===== config.mk =====
export PLATFORM = asap7
export DESIGN_NAME = board_b_mixer
export DESIGN_NICKNAME = d
export VERILOG_FILES = /design/src/rtl/board_b_mixer.sv
export SDC_FILE = /design/constraint.sdc
export NUM_CORES = 1
export LEC_CHECK = 0
export ABC_AREA = 1
export BUFFER_PORTS_ARGS = -buffer_cell BUFx2_ASAP7_75t_R
export CAP_MARGIN = 25
export CORE_UTILIZATION = 25
export CORNER = BC
export DETAILED_ROUTE_END_ITERATION = 8
export PLACE_DENSITY = 0.4
export SYNTH_ARGS = -nofsm -noshare
export SYNTH_HDL_FRONTEND = slang
export SYNTH_SLANG_ARGS = --single-unit

===== constraint.sdc =====
# times in ps, capacitances in fF
create_clock -name CLK_32M -period 250 [get_ports CLK_32M]
set_clock_uncertainty 15 [all_clocks]
set_input_delay 25 -clock CLK_32M [delete_from_list [all_inputs] [get_ports CLK_32M]]
set_output_delay 25 -clock CLK_32M [all_outputs]
set_load 2 [all_outputs]

===== src/rtl/board_b_mixer.sv =====
// Two-stage pixel priority mixer for layer A, layer B (with 0-3 pixel extra delay) and sprites.
// Produces a palette address {sel, col, bit} plus a visible-pixel flag.
`timescale 1ns/1ps
module board_b_mixer (
  input  logic       CLK_32M,
  input  logic       RESET,
  input  logic       CE_PIX,
  input  logic [3:0] A_BIT,
  input  logic [3:0] A_COL,
  input  logic       A_CP15,
  input  logic       A_CP8,
  input  logic [3:0] B_BIT,
  input  logic [3:0] B_COL,
  input  logic       B_CP15,
  input  logic       B_CP8,
  input  logic [3:0] OBJ_BIT,
  input  logic [3:0] OBJ_COL,
  input  logic       HBLK,
  input  logic       VBLK,
  input  logic [1:0] B_DLY,
  input  logic [2:0] LAYER_EN,
  output logic [9:0] PAL_ADDR,
  output logic       PIX_VALID
);

  typedef struct packed {
    logic [3:0] bits;
    logic [3:0] col;
    logic       cp15;
    logic       cp8;
  } layer_t;

  localparam logic [1:0] SEL_OBJ  = 2'd0;
  localparam logic [1:0] SEL_A    = 2'd1;
  localparam logic [1:0] SEL_B    = 2'd2;
  localparam logic [1:0] SEL_BACK = 2'd3;

  layer_t     a_q;
  layer_t     b_sr [4];
  layer_t     b_tap;
  logic [3:0] obj_bit_q;
  logic [3:0] obj_col_q;
  logic [2:0] en_q;
  logic       blank_q;
  logic       valid_q;   // stage 1 holds a real pixel (cleared by reset)

  // Stage 1: register every input; layer B also enters its delay line.
  always_ff @(posedge CLK_32M) begin
    // NOTE: sequential state uses non-blocking assignments so every register samples pre-edge values.
    if (RESET) begin
      a_q       <= '0;
      obj_bit_q <= '0;
      obj_col_q <= '0;
      en_q      <= '0;
      blank_q   <= 1'b0;
      valid_q   <= 1'b0;
      // NOTE: the B delay line is small and must read transparent after reset, so it is cleared like any register.
      for (int i = 0; i < 4; i++) b_sr[i] <= '0;
    end else if (CE_PIX) begin
      a_q       <= {A_BIT, A_COL, A_CP15, A_CP8};
      obj_bit_q <= OBJ_BIT;
      obj_col_q <= OBJ_COL;
      en_q      <= LAYER_EN;
      blank_q   <= HBLK | VBLK;
      valid_q   <= 1'b1;
      b_sr[0]   <= {B_BIT, B_COL, B_CP15, B_CP8};
      for (int i = 1; i < 4; i++) b_sr[i] <= b_sr[i-1];
    end
  end

  // Tap selected live, so a B_DLY change lands on the next CE_PIX without flushing the line.
  assign b_tap = b_sr[B_DLY];

  logic       a_op;
  logic       b_op;
  logic       obj_op;
  logic [9:0] next_addr;
  logic       next_valid;

  assign a_op   = (a_q.bits   != 4'd0) && en_q[0];
  assign b_op   = (b_tap.bits != 4'd0) && en_q[1];
  assign obj_op = (obj_bit_q  != 4'd0) && en_q[2];

  // Stage 2 precedence; a priority flag only counts on an opaque, enabled pixel.
  always_comb begin
    // NOTE: defaults first so every path assigns every output and no latch is inferred.
    next_addr  = {SEL_BACK, 8'h00};
    next_valid = valid_q && !blank_q;
    if (!next_valid)                        next_addr = '0;
    else if (a_op && (a_q.cp15 || a_q.cp8)) next_addr = {SEL_A, a_q.col, a_q.bits};
    else if (b_op && (b_tap.cp15 || b_tap.cp8))
                                            next_addr = {SEL_B, b_tap.col, b_tap.bits};
    else if (obj_op)                        next_addr = {SEL_OBJ, obj_col_q, obj_bit_q};
    else if (a_op)                          next_addr = {SEL_A, a_q.col, a_q.bits};
    else if (b_op)                          next_addr = {SEL_B, b_tap.col, b_tap.bits};
  end

  always_ff @(posedge CLK_32M) begin
    if (RESET) begin
      PAL_ADDR  <= '0;
      PIX_VALID <= 1'b0;
    end else if (CE_PIX) begin
      PAL_ADDR  <= next_addr;
      PIX_VALID <= next_valid;
    end
  end

endmodule


==> implementation parameters <==
Parameter                              Value

Min path
  Class of the worst hold path    in -> reg
  Cell depth of the worst hold path    4

Power
  Total power divided by cell area    13,800 nW/um^2
  Combinational Power Share    17.4%
  Switching Power    0.263 mW
  Clk network pwr share    31.1%
  Internal power    0.660 mW
  Cell leakage power    37.5 nW
  Switching fraction of total power    28.5%
  Peak ir drop on the vdd network    2.54 mV
  Post-layout total power    0.923 mW
  Share of power burned in registers    51.5%

Worst setup path
  Reg-to-reg endpoint    PAL_ADDR[2]
  Worst path arrival time    245 ps
  Capturing element type of the critical path    flop
  Critical path launch point    a_q[6]
  Worst setup SP type    flop
  Worst reg2reg setup slack    30 ps
  Peak fanout along the critical path    13
  Critical path data required time    275 ps
  Setup Crit Path Kind    reg -> reg
  Source of the worst register-to-register timing path    a_q[6]
  Length in cells of the worst reg-to-reg path    7
  Capture point of the critical path    PAL_ADDR[2]

Logic synthesis
  Cell accounting for the most synthesized area    DFFHQNx1_ASAP7_75t_R
  Most frequent cell after synthesis    INVx1_ASAP7_75t_R
  Synth warn    1
  Largest cells by area after synthesis    DFFHQNx1_ASAP7_75t_R 41%, AO22x1_ASAP7_75t_R 15%, OAI21x1_ASAP7_75t_R 6.6%
  Share of the synthesized area in compound gates (AO/OA/AOI/OAI)    31.9%
  Most frequent cells after synthesis    78 x INVx1_ASAP7_75t_R, 74 x DFFHQNx1_ASAP7_75t_R, 62 x AO22x1_ASAP7_75t_R
  Share of synthesized area occupied by flip-flops and latches    40.8%
  Synth top area share    40.8%
  Cell count after synthesis    413
  Post-synthesis share of cell area spent on and, or, nand and nor gates    16.4%
  Flip-flop and latch count after synthesis    74
  Syn Area/Cell    0.128 sq um
  Parity-gate share of the synthesized area counting xor and xnor cells    0%
  Cell area after synthesis    52.9 sq um
  Synthesized Nets    451
  Arithmetic-cell share of the synthesized area counting full adders, half adders and majority gates    0%
  Share of synthesized registers carrying an async set or reset    0%
  Dominant combinational cell family by area after synthesis    compound AO/OA/AOI/OAI gates
  Distinct cells, synth    25
  Top flip-flop cell by instance count after synthesis    DFFHQNx1_ASAP7_75t_R

Clock tree
  Number of levels in the clock H-tree    3
  Root buf cell    BUFx4_ASAP7_75t_R
  Clock-pin slew on the worst setup and hold paths    18 ps
  CTS tree    done
  Max clock buf depth    2
  # resized after CTS    0
  Insertion delay to the later sink of the worst-skew pair    48 ps
  Clock net sink count    74
  Clock buffer count from CTS    9

Routing
  WL M4    55 um
  Routed WL    1.14 mm
  Drt via density    5.86
  Length of the first detailed-routing pass in iterations    4
  Via count    3,920
  Wirelength per Cell    1.70 um
  M3 wire length    513 um
  Number of nets with antenna violations after detailed routing    0
  First DRT Iteration DRCs    50
  Wire length on M2    519 um
  DRC violation count after routing    0

Timing
  Final period util    88.0%
  Clock period minus worst slack    220 ps
  Slew HR    64.9%
  Setup repair after global routing missed its margin    no
  Total negative slack for setup checks    0 ps
  Fmax    4.55 GHz
  Worst-margin pin slew    112 ps
  Slew Limit Fails    0
  Slack of the critical path    30.1 ps
  Hold Vio Cnt, Final    0
  Endpoints failing setup    0

Die
  Area of the core region    207 sq um
  I/O pins    49
  Die height    16.5 um
  Die X    16.5 um
  Placement row count    53
  Initial cell density of the core    25.5%
  Total Die Area    274 sq um

GRT
  GR Util All Layers    5.35%
  Wire length of the first global-routing pass    1.88 mm
  Global-route congestion overflow total    0
  Pin count of the biggest net entering global routing    74
  Vias in the first global route    3,804

Status
  Result of the run    completed

Placed design
  Number of buffers inserted by port buffering    48
  HPWL after detailed placement    768 um
  Post-placement worst setup slack    18.0 ps
  Routability Congestion    0.543

Flow run
  Total of max-cap violations    0

Layout
  Total number of nets in the final design    596
  Area growth, synth to finish    26.8%
  Final-layout fill cell count    1,028
  Share of layout cells above drive strength 1    34.3%
  Area of the multi-input gates    25.5 sq um
  Diodes inserted    0
  Area taken by flip-flops and latches    21.6 sq um
-- flip-flops by register name, summed over array words and instances (netlist names) --
signal,count
valid_q,1
b_sr,40
obj_col_q,4
en_q,3
blank_q,1
PAL_ADDR,10
a_q,10
obj_bit_q,4
PIX_VALID,1
-- area by class of cell --
type,count,area share [%]
flip-flops and latches,74,32.2
clock inverters,4,0.478
repair buffers,159,17.6
clock buffers,12,1.76
well taps,106,4.61
multi-input cells,234,38.0
inverters,80,5.35
-- worst max-delay path: stages, from the launching register on --
cell                  delay [ps]
DFFHQNx1_ASAP7_75t_R          45
NAND2x1_ASAP7_75t_R           13
OA21x2_ASAP7_75t_R            20
INVx1_ASAP7_75t_R             11
AO21x1_ASAP7_75t_R            20
INVx1_ASAP7_75t_R             42
NOR3x1_ASAP7_75t_R            28
OAI21x1_ASAP7_75t_R           12
-- cell usage in the layout (no fill, tap or decap), types with 2 or more instances in the layout --
cell type / netlist / final
AND2x2_ASAP7_75t_R: 11 / 11
AND3x1_ASAP7_75t_R: 5 / 5
AO21x1_ASAP7_75t_R: 34 / 34
AO22x1_ASAP7_75t_R: 62 / 62
AOI211x1_ASAP7_75t_R: 4 / 4
AOI21x1_ASAP7_75t_R: 9 / 9
BUFx2_ASAP7_75t_R: 19 / 149
BUFx3_ASAP7_75t_R: 2 / 11
BUFx4_ASAP7_75t_R: 1 / 9
DFFHQNx1_ASAP7_75t_R: 74 / 74
INVx1_ASAP7_75t_R: 78 / 78
INVx3_ASAP7_75t_R: 0 / 3
INVx4_ASAP7_75t_R: 2 / 2
NAND2x1_ASAP7_75t_R: 29 / 29
NOR2x1_ASAP7_75t_R: 34 / 34
NOR2x2_ASAP7_75t_R: 2 / 2
NOR3x1_ASAP7_75t_R: 8 / 8
OAI21x1_ASAP7_75t_R: 30 / 30
-- power by group through the flow --
stage	Sequential (mW)	Combinational, mW	Clock [mW]
finish	0.475	0.161	0.287
global route	0.476	0.170	0.306
detailed placement	0.492	0.128	0
global placement	0.492	0.128	0
CTS	0.475	0.162	0.293
floorplan	0.490	0.104	0
-- cells by family (layout without fill, tap and decap cells) --
logic type / count (synthesis) / count (layout)
buffers and inverters: 105 / 255
AND/OR/NAND/NOR: 91 / 91
AO/OA/AOI/OAI: 143 / 143
flip-flops: 74 / 74
-- how the worst min path moves through the flow --
stage	from	endpoint
after CTS	RESET	valid_q
after global placement	OBJ_BIT[2]	obj_bit_q[2]
after global routing	RESET	valid_q
final	CE_PIX	PIX_VALID
after detailed placement	B_BIT[2]	b_sr[0][8]
after floorplan	A_CP8	a_q[0]
-- what timing repair did --
item | in CTS | in global routing
hold buffers | 99 | 0
setup buffers | 0 | 0
hold endpoints to repair | 33 | 0
-- metrics by stage --
stage | utilization (%) | cell area (sq um) | hold WS [ps] | std cells
after detailed placement | 28.2 | 58.4 | 24.4 | 554
after global routing | 32.4 | 67.1 | 1.53 | 669
after global placement | 28.2 | 58.4 | 24.3 | 554
after CTS | 32.4 | 67.1 | 1.26 | 669
final | 32.4 | 67.1 | 4.07 | 669
after floorplan | - | 52.9 | 12.6 | 413
-- layer usage --
| metal | part of all wire [%] | vias up | global-route usage, % |
|---|---|---|---|
| M1 | - | 1652 | - |
| M2 | 46 | 2098 | 12.5 |
| M3 | 45 | 127 | 9.84 |
| M4 | 4.8 | 43 | 1.52 |
| M5 | 4.1 | 0 | 2.33 |
| M6 | 0 | 0 | 0 |
| M7 | 0 | - | 0 |
No activity file was read; power rests on OpenSTA's default activity.
